This run uses the IHP SG13G2 PDK with a modified .lib file. The gates' delay, capacitance and power values were changed, so the results differ from those of the original IHP SG13G2. The other PDK files (.lef, .gds, wire RC) are unchanged.

===== src/rtl/jtag_pkg.sv =====
// rtl/jtag_pkg.sv - shared JTAG engine types and default widths
//
// Holds the TDO capture state encoding and the default vector RAM / counter
// widths so that tdo_capture, its interface and neighbouring JTAG blocks agree.
package jtag_pkg;

    localparam int DEF_J_D_WIDTH = 8;   // vector RAM data width (bits per word)
    localparam int DEF_J_A_WIDTH = 12;  // vector RAM address width
    localparam int DEF_CNT_WIDTH = 16;  // bit length / bit counter width

    typedef enum logic [1:0] {
        ST_IDLE    = 2'd0,
        ST_CAPTURE = 2'd1,
        ST_FLUSH   = 2'd2,
        ST_DONE    = 2'd3
    } cap_state_t;

endpackage


===== src/rtl/tdo_capture_if.sv =====
// rtl/tdo_capture_if.sv - control, TDO input and vector RAM write bundle for tdo_capture
//
// master: drives capture control and TDO samples, observes RAM write and status.
// slave : the capture engine (inputs capture_start..tdo_valid, outputs the rest).
interface tdo_capture_if
    import jtag_pkg::*;
#(
    parameter int J_D_WIDTH = DEF_J_D_WIDTH,
    parameter int J_A_WIDTH = DEF_J_A_WIDTH,
    parameter int CNT_WIDTH = DEF_CNT_WIDTH
) ();

    logic                 capture_start;
    logic                 capture_abort;
    logic [J_A_WIDTH-1:0] start_addr;
    logic [CNT_WIDTH-1:0] bit_len;
    logic                 tdo;
    logic                 tdo_valid;
    logic [J_A_WIDTH-1:0] vector_2_addr;
    logic                 vector_2_we;
    logic [J_D_WIDTH-1:0] vector_2_wr_data;
    logic                 busy;
    logic                 done;
    logic                 wrapped;
    logic [CNT_WIDTH-1:0] bit_count;

    modport master (
        output capture_start, capture_abort, start_addr, bit_len, tdo, tdo_valid,
        input  vector_2_addr, vector_2_we, vector_2_wr_data, busy, done, wrapped, bit_count
    );

    modport slave (
        input  capture_start, capture_abort, start_addr, bit_len, tdo, tdo_valid,
        output vector_2_addr, vector_2_we, vector_2_wr_data, busy, done, wrapped, bit_count
    );

endinterface


===== src/rtl/tdo_capture.sv =====
// rtl/tdo_capture.sv - packs sampled TDO bits LSB-first into vector RAM words
//
// Ports:
//   clk   - sole clock, shared with the vector RAM write port
//   reset - synchronous active-high reset
//   bus   - tdo_capture_if.slave: capture_start/abort, start_addr, bit_len,
//           tdo/tdo_valid in; vector_2_addr/we/wr_data, busy, done, wrapped,
//           bit_count out
module tdo_capture
    import jtag_pkg::*;
#(
    parameter int J_D_WIDTH = DEF_J_D_WIDTH,
    parameter int J_A_WIDTH = DEF_J_A_WIDTH,
    parameter int CNT_WIDTH = DEF_CNT_WIDTH
) (
    input  logic         clk,
    input  logic         reset,
    tdo_capture_if.slave bus
);

    localparam int               POS_W    = (J_D_WIDTH > 1) ? $clog2(J_D_WIDTH) : 1;
    localparam logic [POS_W-1:0] POS_LAST = POS_W'(J_D_WIDTH - 1);

    cap_state_t           r_state;
    cap_state_t           w_next;
    logic [J_A_WIDTH-1:0] r_addr;
    logic [CNT_WIDTH-1:0] r_len;
    logic [CNT_WIDTH-1:0] r_count;
    logic [J_D_WIDTH-1:0] r_shift;
    logic [J_D_WIDTH-1:0] r_wr_data;
    logic [POS_W-1:0]     r_pos;
    logic                 r_we;
    logic                 r_wrapped;

    logic [CNT_WIDTH-1:0] w_count_inc;
    logic [J_D_WIDTH-1:0] w_word;
    logic                 w_start;
    logic                 w_abort;
    logic                 w_take;
    logic                 w_last;
    logic                 w_word_end;
    logic                 w_we;

    assign w_start     = (r_state == ST_IDLE) && bus.capture_start;
    assign w_abort     = bus.capture_abort && ((r_state == ST_CAPTURE) || (r_state == ST_FLUSH));
    // Abort beats a simultaneous TDO sample, so the bit is neither stored nor counted.
    assign w_take      = (r_state == ST_CAPTURE) && bus.tdo_valid && !bus.capture_abort;
    assign w_count_inc = r_count + CNT_WIDTH'(1);
    assign w_last      = w_take && (w_count_inc == r_len);
    assign w_word_end  = w_take && (r_pos == POS_LAST);
    // Shift register is zeroed per word, so unused high bits of a short final word stay 0.
    assign w_word      = r_shift | (J_D_WIDTH'(bus.tdo) << r_pos);
    // The write strobe is registered; reset or an abort during the final write
    // cycle must still be able to cancel the write that is already on the port.
    assign w_we        = r_we && !reset && !(w_abort && (r_state == ST_FLUSH));

    always_ff @(posedge clk) begin
        if (reset) begin
            r_state <= ST_IDLE;
        end else begin
            r_state <= w_next;
        end
    end

    always_comb begin
        w_next = r_state;
        case (r_state)
            ST_IDLE: begin
                if (bus.capture_start) begin
                    w_next = (bus.bit_len == '0) ? ST_DONE : ST_CAPTURE;
                end
            end
            ST_CAPTURE: begin
                if (w_abort) begin
                    w_next = ST_IDLE;
                end else if (w_last) begin
                    w_next = ST_FLUSH;
                end
            end
            ST_FLUSH: w_next = w_abort ? ST_IDLE : ST_DONE;
            ST_DONE:  w_next = ST_IDLE;
            default:  w_next = ST_IDLE;
        endcase
    end

    always_ff @(posedge clk) begin
        if (reset) begin
            r_addr    <= '0;
            r_len     <= '0;
            r_count   <= '0;
            r_shift   <= '0;
            r_wr_data <= '0;
            r_pos     <= '0;
            r_we      <= 1'b0;
            r_wrapped <= 1'b0;
        end else begin
            r_we <= 1'b0;
            // Address advances at the end of each write cycle that actually happened.
            if (w_we) begin
                r_addr <= r_addr + J_A_WIDTH'(1);
                if (r_addr == '1) begin
                    r_wrapped <= 1'b1;
                end
            end
            if (w_start) begin
                r_addr    <= bus.start_addr;
                r_len     <= bus.bit_len;
                r_count   <= '0;
                r_wrapped <= 1'b0;
                r_shift   <= '0;
                r_pos     <= '0;
            end else if (w_take) begin
                r_count <= w_count_inc;
                if (w_word_end || w_last) begin
                    r_we      <= 1'b1;
                    r_wr_data <= w_word;
                    r_shift   <= '0;
                    r_pos     <= '0;
                end else begin
                    r_shift <= w_word;
                    r_pos   <= r_pos + POS_W'(1);
                end
            end
        end
    end

    assign bus.vector_2_addr    = r_addr;
    assign bus.vector_2_we      = w_we;
    assign bus.vector_2_wr_data = r_wr_data;
    assign bus.busy             = (r_state == ST_CAPTURE) || (r_state == ST_FLUSH);
    assign bus.done             = (r_state == ST_DONE);
    assign bus.wrapped          = r_wrapped;
    assign bus.bit_count        = r_count;

endmodule

===== src/flat_wrapper.sv =====
// flat-port wrapper written by rule: the top's interface ports become plain ports
module tdo_capture_flat import jtag_pkg::*;
#(
    parameter int J_D_WIDTH = DEF_J_D_WIDTH,
    parameter int J_A_WIDTH = DEF_J_A_WIDTH,
    parameter int CNT_WIDTH = DEF_CNT_WIDTH
)
  (clk, reset, bus_capture_start, bus_capture_abort, bus_start_addr, bus_bit_len, bus_tdo, bus_tdo_valid, bus_vector_2_addr, bus_vector_2_we, bus_vector_2_wr_data, bus_busy, bus_done, bus_wrapped, bus_bit_count);
  tdo_capture_if #(.J_D_WIDTH(J_D_WIDTH), .J_A_WIDTH(J_A_WIDTH), .CNT_WIDTH(CNT_WIDTH)) bus_i ();
  input  logic clk;
  input  logic reset;
  input wire logic [$bits(bus_i.capture_start)-1:0] bus_capture_start;
  input wire logic [$bits(bus_i.capture_abort)-1:0] bus_capture_abort;
  input wire logic [$bits(bus_i.start_addr)-1:0] bus_start_addr;
  input wire logic [$bits(bus_i.bit_len)-1:0] bus_bit_len;
  input wire logic [$bits(bus_i.tdo)-1:0] bus_tdo;
  input wire logic [$bits(bus_i.tdo_valid)-1:0] bus_tdo_valid;
  output wire logic [$bits(bus_i.vector_2_addr)-1:0] bus_vector_2_addr;
  output wire logic [$bits(bus_i.vector_2_we)-1:0] bus_vector_2_we;
  output wire logic [$bits(bus_i.vector_2_wr_data)-1:0] bus_vector_2_wr_data;
  output wire logic [$bits(bus_i.busy)-1:0] bus_busy;
  output wire logic [$bits(bus_i.done)-1:0] bus_done;
  output wire logic [$bits(bus_i.wrapped)-1:0] bus_wrapped;
  output wire logic [$bits(bus_i.bit_count)-1:0] bus_bit_count;
  assign bus_i.capture_start = bus_capture_start;
  assign bus_i.capture_abort = bus_capture_abort;
  assign bus_i.start_addr = bus_start_addr;
  assign bus_i.bit_len = bus_bit_len;
  assign bus_i.tdo = bus_tdo;
  assign bus_i.tdo_valid = bus_tdo_valid;
  assign bus_vector_2_addr = bus_i.vector_2_addr;
  assign bus_vector_2_we = bus_i.vector_2_we;
  assign bus_vector_2_wr_data = bus_i.vector_2_wr_data;
  assign bus_busy = bus_i.busy;
  assign bus_done = bus_i.done;
  assign bus_wrapped = bus_i.wrapped;
  assign bus_bit_count = bus_i.bit_count;
  tdo_capture #(.J_D_WIDTH(J_D_WIDTH), .J_A_WIDTH(J_A_WIDTH), .CNT_WIDTH(CNT_WIDTH)) u_core (.clk(clk), .reset(reset), .bus(bus_i));
endmodule

===== config.mk =====
export PLATFORM = ihp-sg13g2
export DESIGN_NAME = tdo_capture_flat
export DESIGN_NICKNAME = d
export VERILOG_FILES = /design/src/rtl/jtag_pkg.sv /design/src/rtl/tdo_capture_if.sv /design/src/rtl/tdo_capture.sv /design/src/flat_wrapper.sv
export SDC_FILE = /design/constraint.sdc
export NUM_CORES = 1
export LEC_CHECK = 0
export BUFFER_PORTS_ARGS = -buffer_cell sg13g2_buf_2
export CAP_MARGIN = 15
export CORE_ASPECT_RATIO = 0.9
export CORE_MARGIN = 24
export CORE_UTILIZATION = 57
export DETAILED_ROUTE_END_ITERATION = 6
export LIB_FILES = /design/modified/sg13g2_stdcell_typ_1p20V_25C.lib
export PLACE_DENSITY = 0.83
export SLEW_MARGIN = 40
export SYNTH_ARGS = -nofsm -noshare
export SYNTH_HDL_FRONTEND = slang
export SYNTH_SLANG_ARGS = --single-unit

===== constraint.sdc =====
create_clock -name clk -period 2.5 [get_ports clk]
set_input_delay 0.5 -clock clk [delete_from_list [all_inputs] [get_ports clk]]
set_output_delay 0.5 -clock clk [all_outputs]
set_load 0.005 [all_outputs]

===== ihp-sg13g2_excerpts/config.mk =====
# Some lines of ihp-sg13g2/config.mk
# The design's config.mk overrides what is set with ?=.
export DONT_USE_CELLS += \
sg13g2_lgcp_1 \
sg13g2_sighold \
sg13g2_slgcp_1 \
sg13g2_dfrbp_2
export CORE_MARGIN ?= 17.5
export PLACE_DENSITY ?= 0.65
export MIN_ROUTING_LAYER    ?= Metal2
export MAX_ROUTING_LAYER    ?= Metal5

===== ihp-sg13g2_excerpts/tech.lef =====
# Some lines of ihp-sg13g2/lef/sg13g2_tech.lef
LAYER Metal2
  TYPE ROUTING ;
  DIRECTION VERTICAL ;
  PITCH 0.48 ;
  WIDTH 0.20 ;
END Metal2
LAYER Metal3
  TYPE ROUTING ;
  DIRECTION HORIZONTAL ;
  PITCH 0.42 ;
  WIDTH 0.20 ;
END Metal3
LAYER Metal4
  TYPE ROUTING ;
  DIRECTION VERTICAL ;
  PITCH 0.48 ;
  WIDTH 0.20 ;
END Metal4
LAYER Metal5
  TYPE ROUTING ;
  DIRECTION HORIZONTAL ;
  PITCH 0.42 ;
  WIDTH 0.20 ;
END Metal5
# Some lines of ihp-sg13g2/lef/sg13g2_stdcell.lef
SITE CoreSite
  CLASS CORE ;
  SIZE 0.48 BY 3.78 ;
END CoreSite

===== ihp-sg13g2_excerpts/setRC.tcl =====
# Some lines of ihp-sg13g2/setRC.tcl
# Resistance in kohm and capacitance in pF, per um of wire. Final timing uses extracted values instead.
set_layer_rc -layer Metal2 -resistance 2.53519E-03 -capacitance 1.69121E-04
set_layer_rc -layer Metal3 -resistance 1.54329E-03 -capacitance 1.82832E-04
set_layer_rc -layer Metal4 -resistance 6.31424E-04 -capacitance 1.66454E-04
set_layer_rc -layer Metal5 -resistance 6.84051E-04 -capacitance 8.57431E-05
set_wire_rc -signal -resistance 2.07259E-03 -capacitance 1.73072E-04
set_wire_rc -clock -resistance 2.48603E-03 -capacitance 1.44812E-04

===== ihp-sg13g2_excerpts/modified/cells.lib =====
/* Modified .lib (not the original IHP SG13G2 values) */
/* An excerpt, not the whole library; the values are the modified ones that the flow read. Cells:
   for some kinds of gate, the type with the most total area after synthesis of run 1. Some cells of
   the worst setup path after synthesis of run 1 are included. Delay tables are given for some arcs
   of that path, cut to the rows and columns near its slews and loads. Where several tables fit an
   arc's edges, the slowest sets its delay; tables that set no delay on this path are left out.
   Further tables are examples, with their first few index points only. Everything else is left out.
   */
/* /design/modified/sg13g2_stdcell_typ_1p20V_25C.lib (modified) */
library (sg13g2_stdcell_typ_1p20V_25C) {
  delay_model : table_lookup;
  capacitive_load_unit (1,pf);
  leakage_power_unit : "1pW";
  time_unit : "1ns";
  voltage_unit : "1V";
  nom_voltage : 1.2;
  power_lut_template (POWER_7x7ds1) {
    variable_1 : input_transition_time;
    variable_2 : total_output_net_capacitance;
  }
  lu_table_template (TIMING_DELAY_7x7ds1) {
    variable_1 : input_net_transition;
    variable_2 : total_output_net_capacitance;
  }
  power_lut_template (passive_POWER_7x1ds1) {
    variable_1 : input_transition_time;
  }
  cell (sg13g2_a21oi_1) {
    area : 9.072;
    cell_leakage_power : 177.439;
    pin (Y) {
      direction : "output";
      function : "!((A1*A2)+B1)";
      timing () {
        related_pin : "A2";
        timing_sense : negative_unate;
        timing_type : combinational;
        cell_rise (TIMING_DELAY_7x7ds1) {
          index_1 ("0.0186, 0.0966");
          index_2 ("0.001, 0.0234");
          values ( \
            "0.054396, 0.184586", \
            "0.0822933, 0.217441" \
          );
        }
      }
    }
    pin (A1) {
      direction : "input";
      capacitance : 0.00437018;
    }
    pin (A2) {
      direction : "input";
      capacitance : 0.00442176;
    }
    pin (B1) {
      direction : "input";
      capacitance : 0.00417352;
    }
  }
  cell (sg13g2_and2_1) {
    area : 9.072;
    cell_leakage_power : 200.911;
    pin (X) {
      direction : "output";
      function : "(A*B)";
      timing () {
        related_pin : "B";
        timing_sense : positive_unate;
        timing_type : combinational;
        cell_rise (TIMING_DELAY_7x7ds1) {
          index_1 ("0.0186, 0.0966");
          index_2 ("0.001, 0.0234, 0.039");
          values ( \
            "0.0999188, 0.196987, 0.258449", \
            "0.143513, 0.241694, 0.303235" \
          );
        }
      }
    }
    pin (A) {
      direction : "input";
      capacitance : 0.00269511;
    }
    pin (B) {
      direction : "input";
      capacitance : 0.00268829;
    }
  }
  cell (sg13g2_buf_1) {
    area : 7.2576;
    cell_leakage_power : 207.396;
    pin (X) {
      direction : "output";
      function : "A";
    }
    pin (A) {
      direction : "input";
      capacitance : 0.00278397;
    }
  }
  cell (sg13g2_buf_2) {
    area : 9.072;
    pin (X) {
      direction : "output";
      function : "A";
      timing () {
        related_pin : "A";
        timing_sense : positive_unate;
        timing_type : combinational;
        cell_rise (TIMING_DELAY_7x7ds1) {
          index_1 ("0.0186, 0.0966, 0.174");
          index_2 ("0.001, 0.0468, 0.078");
          values ( \
            "0.0874665, 0.196875, 0.265149", \
            "0.145873, 0.256968, 0.325166", \
            "0.183663, 0.297069, 0.365372" \
          );
        }
      }
    }
    pin (A) {
      direction : "input";
      capacitance : 0.00322169;
    }
  }
  cell (sg13g2_dfrbpq_1) {
    area : 48.9888;
    cell_leakage_power : 1209.92;
    pin (Q) {
      direction : "output";
      function : "IQ";
      timing () {
        related_pin : "CLK";
        timing_sense : non_unate;
        timing_type : rising_edge;
        cell_rise (TIMING_DELAY_7x7ds1) {
          index_1 ("0.0186, 0.0966, 0.174");
          index_2 ("0.001, 0.0234");
          values ( \
            "0.190701, 0.270298", \
            "0.236537, 0.316836", \
            "0.267853, 0.348005" \
          );
        }
      }
    }
    pin (CLK) {
      direction : "input";
      capacitance : 0.00396064;
      internal_power () {
        rise_power (passive_POWER_7x1ds1) {
          index_1 ("0.0186, 0.0966, 0.174");
          values ( \
            "0.00718042, 0.00692933, 0.00694648" \
          );
        }
      }
    }
    pin (D) {
      direction : "input";
      capacitance : 0.00203006;
    }
    pin (RESET_B) {
      direction : "input";
      capacitance : 0.00727392;
    }
    ff (IQ,IQN) {
      clear : "RESET_B'";
      clocked_on : "CLK";
      next_state : "D";
    }
  }
  cell (sg13g2_inv_1) {
    area : 5.4432;
    cell_leakage_power : 149.318;
    pin (Y) {
      direction : "output";
      function : "!(A)";
      timing () {
        related_pin : "A";
        timing_sense : negative_unate;
        timing_type : combinational;
        cell_rise (TIMING_DELAY_7x7ds1) {
          index_1 ("0.0186, 0.0966, 0.174");
          index_2 ("0.001, 0.0234, 0.039");
          values ( \
            "0.024472, 0.101027, 0.152483", \
            "0.0474017, 0.151581, 0.205087", \
            "0.0588566, 0.191626, 0.251372" \
          );
        }
      }
    }
    pin (A) {
      direction : "input";
      capacitance : 0.00298215;
    }
  }
  cell (sg13g2_mux2_1) {
    area : 18.144;
    cell_leakage_power : 411.386;
    pin (X) {
      direction : "output";
      function : "(!S*A0)+(S*A1)";
      timing () {
        related_pin : "A0";
        timing_sense : positive_unate;
        timing_type : combinational;
        cell_rise (TIMING_DELAY_7x7ds1) {
          index_1 ("0.0186, 0.0966, 0.174");
          index_2 ("0.001, 0.0234");
          values ( \
            "0.0777625, 0.147273", \
            "0.112718, 0.182556", \
            "0.136505, 0.207222" \
          );
        }
      }
    }
    pin (A0) {
      direction : "input";
      capacitance : 0.0035591;
    }
    pin (A1) {
      direction : "input";
      capacitance : 0.0036923;
    }
    pin (S) {
      direction : "input";
      capacitance : 0.0064644;
    }
  }
  cell (sg13g2_nand2_1) {
    area : 7.2576;
    cell_leakage_power : 192.552;
    pin (Y) {
      direction : "output";
      function : "!(A*B)";
      timing () {
        related_pin : "B";
        timing_sense : negative_unate;
        timing_type : combinational;
        cell_fall (TIMING_DELAY_7x7ds1) {
          index_1 ("0.0186, 0.0966");
          index_2 ("0.001, 0.0234");
          values ( \
            "0.030503, 0.111512", \
            "0.0519341, 0.143602" \
          );
        }
      }
      internal_power () {
        related_pin : "B";
        rise_power (POWER_7x7ds1) {
          index_1 ("0.0186, 0.0966, 0.174");
          index_2 ("0.001, 0.0234, 0.039");
          values ( \
            "0.000997438, 0.00107288, 0.00106026", \
            "0.000919433, 0.00100327, 0.00100593", \
            "0.000978921, 0.00097174, 0.000990714" \
          );
        }
      }
    }
    pin (A) {
      direction : "input";
      capacitance : 0.00285707;
    }
    pin (B) {
      direction : "input";
      capacitance : 0.00294834;
    }
  }
  cell (sg13g2_nor2_1) {
    area : 7.2576;
    cell_leakage_power : 109.459;
    pin (Y) {
      direction : "output";
      function : "!(A+B)";
      internal_power () {
        related_pin : "B";
        rise_power (POWER_7x7ds1) {
          index_1 ("0.0186, 0.0966, 0.174");
          index_2 ("0.001, 0.0234");
          values ( \
            "0.00143851, 0.00170757", \
            "0.00138479, 0.00154445", \
            "0.00148402, 0.00153021" \
          );
        }
      }
    }
    pin (A) {
      direction : "input";
      capacitance : 0.00349678;
    }
    pin (B) {
      direction : "input";
      capacitance : 0.00335692;
    }
  }
  cell (sg13g2_nor2b_1) {
    area : 9.072;
    pin (Y) {
      direction : "output";
      function : "!(A+!B_N)";
      timing () {
        related_pin : "A";
        timing_sense : negative_unate;
        timing_type : combinational;
        cell_rise (TIMING_DELAY_7x7ds1) {
          index_1 ("0.0186, 0.0966, 0.174");
          index_2 ("0.001, 0.0234, 0.039");
          values ( \
            "0.0346156, 0.164726, 0.253091", \
            "0.057089, 0.199293, 0.28777", \
            "0.069204, 0.232066, 0.321939" \
          );
        }
      }
    }
    pin (A) {
      direction : "input";
      capacitance : 0.003362;
    }
    pin (B_N) {
      direction : "input";
      capacitance : 0.00260582;
    }
  }
  cell (sg13g2_o21ai_1) {
    area : 9.072;
    cell_leakage_power : 162.099;
    pin (Y) {
      direction : "output";
      function : "!((A1+A2)*B1)";
      timing () {
        related_pin : "A1";
        timing_sense : negative_unate;
        timing_type : combinational;
        cell_rise (TIMING_DELAY_7x7ds1) {
          index_1 ("0.0186, 0.0966");
          index_2 ("0.001, 0.0234");
          values ( \
            "0.0641678, 0.214682", \
            "0.0915344, 0.245791" \
          );
        }
      }
    }
    pin (A1) {
      direction : "input";
      capacitance : 0.00407958;
    }
    pin (A2) {
      direction : "input";
      capacitance : 0.00404213;
    }
    pin (B1) {
      direction : "input";
      capacitance : 0.00388365;
    }
  }
  cell (sg13g2_or2_1) {
    area : 9.072;
    cell_leakage_power : 261.961;
    pin (X) {
      direction : "output";
      function : "(A+B)";
      timing () {
        related_pin : "A";
        timing_sense : positive_unate;
        timing_type : combinational;
        cell_rise (TIMING_DELAY_7x7ds1) {
          index_1 ("0.0186, 0.0966, 0.174");
          index_2 ("0.001, 0.0234, 0.039");
          values ( \
            "0.0462207, 0.10032, 0.135935", \
            "0.0766949, 0.131223, 0.166881", \
            "0.0963475, 0.151588, 0.187213" \
          );
        }
      }
    }
    pin (A) {
      direction : "input";
      capacitance : 0.00306125;
    }
    pin (B) {
      direction : "input";
      capacitance : 0.00284843;
    }
  }
  cell (sg13g2_tiehi) {
    area : 7.2576;
    cell_leakage_power : 74.3246;
    pin (L_HI) {
      direction : "output";
      function : "1";
    }
  }
  cell (sg13g2_xnor2_1) {
    area : 14.5152;
    cell_leakage_power : 440.173;
    pin (Y) {
      direction : "output";
      function : "!(A^B)";
    }
    pin (A) {
      direction : "input";
      capacitance : 0.0059591;
    }
    pin (B) {
      direction : "input";
      capacitance : 0.00539361;
    }
  }
  cell (sg13g2_xor2_1) {
    area : 14.5152;
    pin (X) {
      direction : "output";
      function : "(A^B)";
      timing () {
        related_pin : "B";
        timing_sense : positive_unate;
        timing_type : combinational;
        when : "!A";
        cell_fall (TIMING_DELAY_7x7ds1) {
          index_1 ("0.0186, 0.0966");
          index_2 ("0.001, 0.0234");
          values ( \
            "0.125495, 0.219908", \
            "0.173876, 0.270528" \
          );
        }
      }
    }
    pin (A) {
      direction : "input";
      capacitance : 0.00608999;
    }
    pin (B) {
      direction : "input";
      capacitance : 0.00544375;
    }
  }
}

# results with the modified .lib
# Word level (Yosys, flattened, before mapping)
# Index checks and enable logic that the tools add are counted.
[classes]
addsub = 3
n_eq_ne = 8
shifts = 1
n_mux = 11
bitwise = 3
reduce_logical = 22
[ops]
columns = ["operator", "count"]
rows = [
  ["$mux W12", 2],
  ["$add A16 B1 Y16 const B", 1],
  ["$eq A16 B16 Y1", 1],
  ["$logic_not A16 Y1", 1],
  ["$add A12 B1 Y12 const B", 1],
  ["$eq A12 B12 Y1 const B", 1],
  ["$mux W2", 5],
  ["$logic_and A1 B1 Y1", 9],
  ["$mux W8", 1],
  ["$or A8 B8 Y8", 1],
  ["$pmux W2 S4", 1],
  ["$shl A1 B3 Y8", 1],
  ["$eq A2 B2 Y1 const B", 2],
  ["$reduce_and A2 Y1", 2],
  ["$add A3 B1 Y3 const B", 1],
  ["$eq A3 B3 Y1 const B", 1],
  ["$logic_not A1 Y1", 3],
  ["$mux W3", 1],
  ["$ne A3 B1 Y1 const B", 1],
  ["$reduce_and A3 Y1", 1],
  ["$reduce_or A3 Y1", 1],
  ["$eq A2 B1 Y1 const B", 1],
  ["$logic_not A2 Y1", 1],
  ["$logic_or A1 B1 Y1", 2],
  ["5 further kinds", 6],
]
[totals]
reg_bits = 67
input_bits = 34
output_inout_bits = 40
elab_cells = 57

# Logic depth before layout (Yosys ltp)
# Gate-level depths: netlist of run 1.
[logic_depth]
ltp_word = 8
ltp_mapped = 11
mapped_depth_nobuf = 7

# Worst setup path before layout of run 1
# Ideal clock, no wire load.
[synth_timing]
kind = "input to register"
start = "input port reset"
end = "register u_core.r_addr[11], in the netlist u_core.bus.vector_2_addr[11]"
setup_ps = 155
t_arrival_ps = 1856
required_time_ps = 2345
path_slack_ps = 489
cell_stages = 9
n_path_buf = 2
path_cell_list = "buf_2 -> nor2b_1 -> and4_1 -> buf_2 -> and4_1 -> and2_1 -> nand2_1 -> xor2_1 -> a21oi_1"
[synth_between]
elab_chain_cells = 4
[synth_lines]
columns = ["element", "line", "text"]
rows = [
  ["start: declaration", "flat_wrapper.sv:11", "input logic reset;"],
  ["$logic_not A1 Y1", "tdo_capture.sv:55", "assign w_we = r_we && !reset && !(w_abort && (r_state == ST_FLUSH));"],
  ["$logic_and A1 B1 Y1 (2 in a row)", "tdo_capture.sv:55", ""],
  ["$reduce_bool A2 Y1 (no line)", "-", ""],
  ["end signal: assignment", "tdo_capture.sv:100", "r_addr <= r_addr + J_A_WIDTH'(1);"],
  ["end signal: assignment", "tdo_capture.sv:106", "r_addr <= bus.start_addr;"],
  ["end: declaration", "tdo_capture.sv:26", "logic [J_A_WIDTH-1:0] r_addr;"],
]
# Several ways; a longest one is shown, not always the timed one.
# A chain may end at the register's enable or synchronous reset.

# Worst setup path in the final report of run 1
[layout_timing]
start = "register u_core.r_count[2], in the netlist u_core.bus.bit_count[2]"
end = "register u_core.r_we"
[layout_between]
elab_chain_cells = 5
[layout_lines]
columns = ["element", "line", "text"]
rows = [
  ["start: declaration", "tdo_capture.sv:28", "logic [CNT_WIDTH-1:0] r_count;"],
  ["start signal: assignment", "tdo_capture.sv:113", "r_count <= w_count_inc;"],
  ["$add A16 B1 Y16", "tdo_capture.sv:48", "assign w_count_inc = r_count + CNT_WIDTH'(1);"],
  ["$eq A16 B16 Y1", "tdo_capture.sv:49", "assign w_last = w_take && (w_count_inc == r_len);"],
  ["$logic_and A1 B1 Y1", "tdo_capture.sv:49", ""],
  ["$logic_or A1 B1 Y1", "tdo_capture.sv:114", "if (w_word_end || w_last) begin"],
  ["$mux W1", "tdo_capture.sv:114", ""],
  ["end signal: assignment", "tdo_capture.sv:94", "r_we <= 1'b0;"],
  ["end signal: assignment", "tdo_capture.sv:97", "r_we <= 1'b0;"],
  ["end signal: assignment", "tdo_capture.sv:115", "r_we <= 1'b1;"],
  ["end: declaration", "tdo_capture.sv:32", "logic r_we;"],
]
# No other way between the ends.

# The excerpt's cells in the synthesized netlist of run 1
[synth_cell_usage]
columns = ["cell", "count", "area_um2"]
rows = [
  ["dfrbpq_1", 67, 3282.2],
  ["nor2_1", 63, 457.2],
  ["nand2_1", 60, 435.5],
  ["a21oi_1", 36, 326.6],
  ["xnor2_1", 22, 319.3],
  ["xor2_1", 21, 304.8],
  ["o21ai_1", 19, 172.4],
  ["buf_1", 14, 101.6],
  ["nor2b_1", 10, 90.7],
  ["and2_1", 9, 81.6],
  ["inv_1", 15, 81.6],
  ["buf_2", 7, 63.5],
  ["mux2_1", 2, 36.3],
  ["or2_1", 3, 27.2],
  ["tiehi", 1, 7.3],
  ["types not in the excerpt (18)", 93, 1103.1],
  ["all cells", 442, 6891.1],
]

# Slew, load and delay along the worst setup path after synthesis of run 1
# Ideal clock, no wire load.
[synth_launch]
kind = "input to register"
port_arrival_ns = 0.5000
[synth_arcs]
columns = ["cell", "arc", "edge_in_out", "in_slew_ns", "fanout", "output_load_pF", "cell_delay_ns", "t_out_ns"]
rows = [
  ["buf_2", "A->X", "fall->fall", 0.0000, 9, 0.0285, 0.1391, 0.6391],
  ["nor2b_1", "A->Y", "fall->rise", 0.0860, 2, 0.0054, 0.0816, 0.7206],
  ["and4_1", "C->X", "rise->rise", 0.0733, 1, 0.0033, 0.2312, 0.9519],
  ["buf_2", "A->X", "rise->rise", 0.0573, 5, 0.0174, 0.1560, 1.1079],
  ["and4_1", "C->X", "rise->rise", 0.0752, 2, 0.0082, 0.2578, 1.3657],
  ["and2_1", "B->X", "rise->rise", 0.0833, 3, 0.0116, 0.1822, 1.5480],
  ["nand2_1", "B->Y", "rise->fall", 0.0857, 1, 0.0054, 0.0665, 1.6144],
  ["xor2_1", "B->X", "fall->fall", 0.0486, 1, 0.0044, 0.1584, 1.7728],
  ["a21oi_1", "A2->Y", "fall->rise", 0.0814, 1, 0.0020, 0.0829, 1.8557],
]
[synth_capture]
t_arrival_ns = 1.8557
required_time_ns = 2.3452
path_slack_ns = 0.4895

# results with the modified .lib
==> results of run 1 <==
## critical path, cell delays in order (launching register included)
cell and delay (ns):
dfrbpq_1 0.34, nand4_1 0.19, buf_1 0.27, nor3_2 0.17, nand4_1 0.14, nand3_1 0.07
nand4_1 0.30, o21ai_1 0.35, buf_2 0.27, and2_1 0.14
## metal layers
metal,share of wire (%),up-vias
Metal1,-,1840
Metal2,51,1581
Metal3,45,116
Metal4,4.6,0
Metal5,0,-
## final timing paths
path                                             start  cells past startpoint                        endpoint
setup / recovery  u_core.bus.bit_count[2]$_SDFFE_PP0P_                      9          u_core.r_we$_SDFF_PP0_
hold / removal                          bus_bit_len[9]                      3    u_core.r_len[9]$_SDFFE_PP0P_
setup reg to reg  u_core.bus.bit_count[2]$_SDFFE_PP0P_                      9          u_core.r_we$_SDFF_PP0_
hold reg to reg         u_core.r_shift[3]$_SDFFE_PP0P_                      2  u_core.r_shift[3]$_SDFFE_PP0P_
## final cells by class
cell class | count | area (sq um)
inverters | 15 | 81.6
multi-input cells | 333 | 3270
fillers | 507 | 2750
clock buffers | 30 | 581
tie cells | 67 | 486
repair buffers | 105 | 918
flip-flops and latches | 67 | 3280
## logic make-up (layout without fill, tap and decap cells)
kind of cell / count (synthesis) / in the layout
other: 1 / 67
DFF: 67 / 67
muxes: 3 / 3
AOI/OAI and AO/OA: 72 / 72
buffers and inverters: 41 / 150
xor gates and xnor gates: 43 / 43
and+or+nand+nor: 215 / 215
## sequential cells by signal (all words and copies together), names as in the netlist
signal                       count
u_core.bus.vector_2_addr        12
u_core.r_len                    16
u_core.bus.vector_2_wr_data      8
u_core.r_shift                   8
u_core.bus.bit_count            16
u_core.r_pos                     3
u_core.bus.wrapped               1
u_core.r_state                   2
u_core.r_we                      1
## layout by cell type (no fill, tap or decap), types with 11 or more instances in the layout
cell and count:
buf_8 17, tiehi 67, o21ai_1 19, buf_2 77, xor2_1 21, nor3_1 14, nand2_1 60, a21oi_1 36
a221oi_1 12, inv_1 15, nor2_1 63, buf_1 27, xnor2_1 22, nand4_1 13, nor4_1 11, buf_4 14
dfrbpq_1 67
## timing repair
action / 4_1_cts / 5_1_grt
resized for setup: 0 / 4
hold endpoints to repair: 0 / 0
setup buffers: 0 / 4
setup endpoints to repair: 0 / 14
## stage by stage
stage                     cells  utilization [%]  setup slack [ns]  hold WS, ns  cell area, sq um
final                       617             75.8             0.122        0.101              8620
after global routing        617             75.8           -0.0256       0.0604              8620
after CTS                   613             75.3            0.0507       0.0877              8560
after detailed placement    583             70.2            0.0904        0.328              7980
after global placement      583             70.2             0.287        0.324              7980
after floorplan             508                -             0.489        0.312              7370
## power groups by stage
stage / registers (uW) / logic [uW] / clock network [uW]
finish: 980 / 145 / 1030
global route: 982 / 164 / 1110
CTS: 979 / 143 / 1050
detailed placement: 999 / 142 / 0
global placement: 998 / 139 / 0
floorplan: 992 / 88.8 / 0
==> flow_summary.yaml, run 1 <==
floorplanning:
  num_io_pins: 74
  die_w_um: 164
  die_h_um: 152
  core_area_sq_um: 11400
  initial_core_util_pct: 60.6
  dieArea_sq_um: 25000
  nWellTaps: 0
  num_rows: 26
global_route:
  use_metal2_pct: 19.7
  grtUsagemetal3_pct: 12.7
  grt_pass1_vias: 3564
  gr-total-overflow: 0
  antenna_found_initial: 0
  grt_pass1_wl_mm: 22.7
  busiest_layer: "Metal2"
  groute.usage.overall_pct: 8.04
  grt_max_degree: 17
  gr-usage-metal4_pct: 0.441
synth:
  synth_area_leader_cell: "dfrbpq_1"
  synthSimpleGateAreaFrac_pct: 26.8
  synth-seq-cells: 67
  syn-instance-count: 442
  yosys_warnings: 1
  synth_comb_area_leader: "simple AND/OR/NAND/NOR gates"
  yosys-top-cells-area: "dfrbpq_1 48%, nor2_1 6.6%, nand2_1 6.3%"
  syn_area_sq_um: 6890
  yosys.area.top_type_share_pct: 47.6
  synthXorXnorAreaFrac_pct: 9.06
  ys_top_cells_by_count: "67 x dfrbpq_1, 63 x nor2_1, 60 x nand2_1"
  avgSynthCellArea_sq_um: 15.6
  ys_seq_area_share_pct: 47.6
  synth_compound_area_share_pct: 10.7
  synth_most_common_cell: "dfrbpq_1"
  ys.flop_type: "dfrbpq_1"
  synthMuxAreaShare_pct: 0.816
  synth_cell_type_count: 33
sta:
  final.setup.tns_ns: 0
  worstMarginPinSlew_ns: 0.478
  slew_headroom_pct: 80.9
  fmax_mhz: 420
  slew_violations: 0
  hold_viol: 0
  setup_violations: 0
  drv_fanout: 1
  post-route-min-period_ns: 2.38
  fin_crit_sh_pct: 95.1
  fin_worst_skew_ns: 0.0121
pwr:
  internal_power_uw: 1640
  ir_drop_uv: 2130
  power_frac_clock_pct: 47.9
  p_comb_share_pct: 6.7
  p_leak_uw: 0.358
  seq_power_share_pct: 45.4
  p_total_uw: 2160
  cellPowerDensity_nw_per_um2: 251
  p_switching_uw: 516
  p_sw_share_pct: 23.9
placement:
  port_buffers: 73
  dpl.hpwl_mm: 11.3
  gp_congestion: 0.541
detailed_routing:
  wire_per_inst_um: 23.4
  drt-initial-drc-count: 220
  drt_wl_total_mm: 14.5
  route.metal4.wl_um: 668
  routed_via_density: 5.73
  drc: 0
  num_vias: 3537
  drtPass1Iterations: 4
  dr_wl_metal3_mm: 6.49
  wl_metal2_mm: 7.31
  ant_nets: 0
layout:
  area_growth_pct: 25.1
  drive_gt1_share_pct: 18.5
  diodes: 0
  nets: 640
worst_setup_path:
  startpoint_type: "register"
  critPathKind: "register to register"
  r2r_slack_ns: 0.12
  critical_path_arrival_ns: 2.86
  cp_max_fo: 7
  cp-end-kind: "register"
  critPathRequiredTime_ns: 2.98
clock_tree:
  htree_levels: 4
  clkLatencyLatePin_ns: 0.62
  path_clk_slew_ns: 0.07
  cts-hold-fix-buffers: 0
  cts_tree: "built"
  clk_path_buf_depth: 2
  cts_made_buffers: 17
  cts_root_buffer: "buf_4"
  cts.sinks: 67
run:
  max_cap_violations: 0
status:
  failed_checks: "fanout limit"
  status: "finished with violations"
hold_path:
  hold_path_class: "primary input to register"
(Power assumes the default switching activity.)
==> inputs of run 2 (changes only) <==
--- a/config.mk
+++ b/config.mk
@@ -13,6 +13,7 @@
 export DETAILED_ROUTE_END_ITERATION = 6
 export LIB_FILES = /design/modified/sg13g2_stdcell_typ_1p20V_25C.lib
 export PLACE_DENSITY = 0.83
+export RECOVER_POWER = 25
 export SLEW_MARGIN = 40
 export SYNTH_ARGS = -nofsm -noshare
 export SYNTH_HDL_FRONTEND = slang
# results with the modified .lib
==> run 2 against run 1 <==
  * The run still ends with fanout limit unresolved
  * Wire length is 0.26% lower
  * Cell count did not move
  * Largest cell class unchanged
  * Sequential share of layout area up 0.072 points
  * Largest power group unchanged
==> flow_summary.yaml, run 2 (synthesis results as in run 1) <==
status:
  status: "finished with violations"
  failed_checks: "fanout limit"
pwr:
  cellPowerDensity_nw_per_um2: 251
  ir_drop_uv: 2680
  p_leak_uw: 0.357
run:
  max_cap_violations: 0
clock_tree:
  cts-hold-fix-buffers: 0
  htree_levels: 4
  cts.sinks: 67
  cts_tree: "built"
  clkLatencyLatePin_ns: 0.62
  cts_root_buffer: "buf_4"
  clk_path_buf_depth: 2
  cts_made_buffers: 17
  path_clk_slew_ns: 0.07
sta:
  setup_violations: 0
  final.setup.tns_ns: 0
  slew_headroom_pct: 81.4
  fin_worst_skew_ns: 0.0120
  drv_fanout: 1
  slew_violations: 0
  post-route-min-period_ns: 2.36
  fin_crit_sh_pct: 94.3
  hold_viol: 0
  holdWs_ns: 0.102
  fmax_mhz: 424
  worstMarginPinSlew_ns: 0.465
worst_setup_path:
  slowest_stage: "dfrbpq_1"
  crit_chain: "nand4_1, buf_2, nor3_2, nand4_1, nand3_1, nand4_1, o21ai_1, buf_2, and2_1"
  r2r_slack_ns: 0.14
  startpoint_type: "register"
  critical_path_arrival_ns: 2.84
  cp_max_fo: 7
  startpoint: "u_core.bus.bit_count[4]$_SDFFE_PP0P_"
  cp-end-kind: "register"
  path_buf_inv: 2
  cpPeakStageDelay_ns: 0.36
  critPathKind: "register to register"
  cp_common_cell: "nand4_1"
  critPathTopFamily: "simple AND/OR/NAND/NOR gates"
  reg2reg_from: "u_core.bus.bit_count[4]$_SDFFE_PP0P_"
  critPathRequiredTime_ns: 2.98
detailed_routing:
  dr_wl_metal3_mm: 6.45
  route.metal4.wl_um: 567
  routed_via_density: 5.74
  wl_metal2_mm: 7.41
  wire_per_inst_um: 23.4
  num_vias: 3542
  drtPass1Iterations: 4
  drt_wl_total_mm: 14.4
  drt-initial-drc-count: 216
  ant_nets: 0
  drc: 0
floorplanning:
  nWellTaps: 0
  dieArea_sq_um: 25000
  die_w_um: 164
  num_io_pins: 74
  num_rows: 26
  core_area_sq_um: 11400
  die_h_um: 152
  initial_core_util_pct: 60.6
global_route:
  antenna_found_initial: 0
  grt_max_degree: 17
  gr-total-overflow: 0
  grt_pass1_wl_mm: 22.7
  grt_pass1_vias: 3564
  groute.usage.overall_pct: 8.04
layout:
  area_growth_pct: 24.9
  nets: 640
  multi_input_area_sq_um: 3270
  drive_gt1_share_pct: 17.0
  fillers: 512
  regArea_sq_um: 3280
  diodes: 0
  final_cell_mix: "68 x buf_2, 67 x dfrbpq_1, 67 x tiehi"
  final_common_cell: "buf_2"
placement:
  gp_congestion: 0.541
  dpl.hpwl_mm: 11.3
  port_buffers: 73
hold_path:
  hold_path_class: "primary input to register"
  hold_start: "bus_bit_len[9]"
[run 2: cell type report]
cell class | instances | area share, %
Tie cell | 67 | 5.65
Clock buffer | 30 | 6.75
Timing Repair Buffer | 105 | 10.5
Inverter | 15 | 0.949
Multi-Input combinational cell | 333 | 38.0
Sequential cell | 67 | 38.1
[run 2: report_power, final]
| group | switching, uW | internal [uW] | total (uW) |
|---|---|---|---|
| Combinational | 98.9 | 46.2 | 145 |
| Clock | 397 | 639 | 1040 |
| Sequential | 22.4 | 957 | 980 |
| Total | 518 | 1640 | 2160 |
[run 2: worst reg2reg max path: stages, from the launching register on]
cell and delay, ns:
dfrbpq_1 0.36, nand4_1 0.23, buf_2 0.24, nor3_2 0.14, nand4_1 0.14, nand3_1 0.07
nand4_1 0.29, o21ai_1 0.35, buf_2 0.27, and2_1 0.14
[run 2: per-stage QoR]
step,util [%],power [uW],instance area [sq um],cells,setup WS [ns]
2_1_floorplan,-,1080,7370,508,0.489
3_3_place_gp,70.2,1140,7980,583,0.287
3_5_place_dp,70.2,1140,7980,583,0.0904
4_1_cts,75.3,2170,8560,613,0.0507
5_1_grt,75.7,2260,8600,617,-0.0256
6_report,75.7,2160,8600,617,0.141
[run 2: final timing paths]
| kind | to | depth (start not counted) |
|---|---|---|
| max | u_core.r_we$_SDFF_PP0_ | 9 |
| min | u_core.r_len[9]$_SDFFE_PP0P_ | 3 |
| max reg2reg | u_core.r_we$_SDFF_PP0_ | 9 |
| min reg2reg | u_core.r_shift[3]$_SDFFE_PP0P_ | 2 |
[run 2: what timing repair did]
action | CTS | global route
setup endpoints to repair | 0 | 14
gates resized for setup | 0 | 4
setup buffers | 0 | 4
endpoints found under the hold margin | 0 | 0
[run 2: metal layers]
layer   vias to the layer above  global-route usage, %  part of all wire, %
Metal1                     1840                      -                    -
Metal5                        -                      0                    0
Metal3                      115                   12.7                   45
Metal4                        0                  0.441                  3.9
Metal2                     1587                   19.7                   51
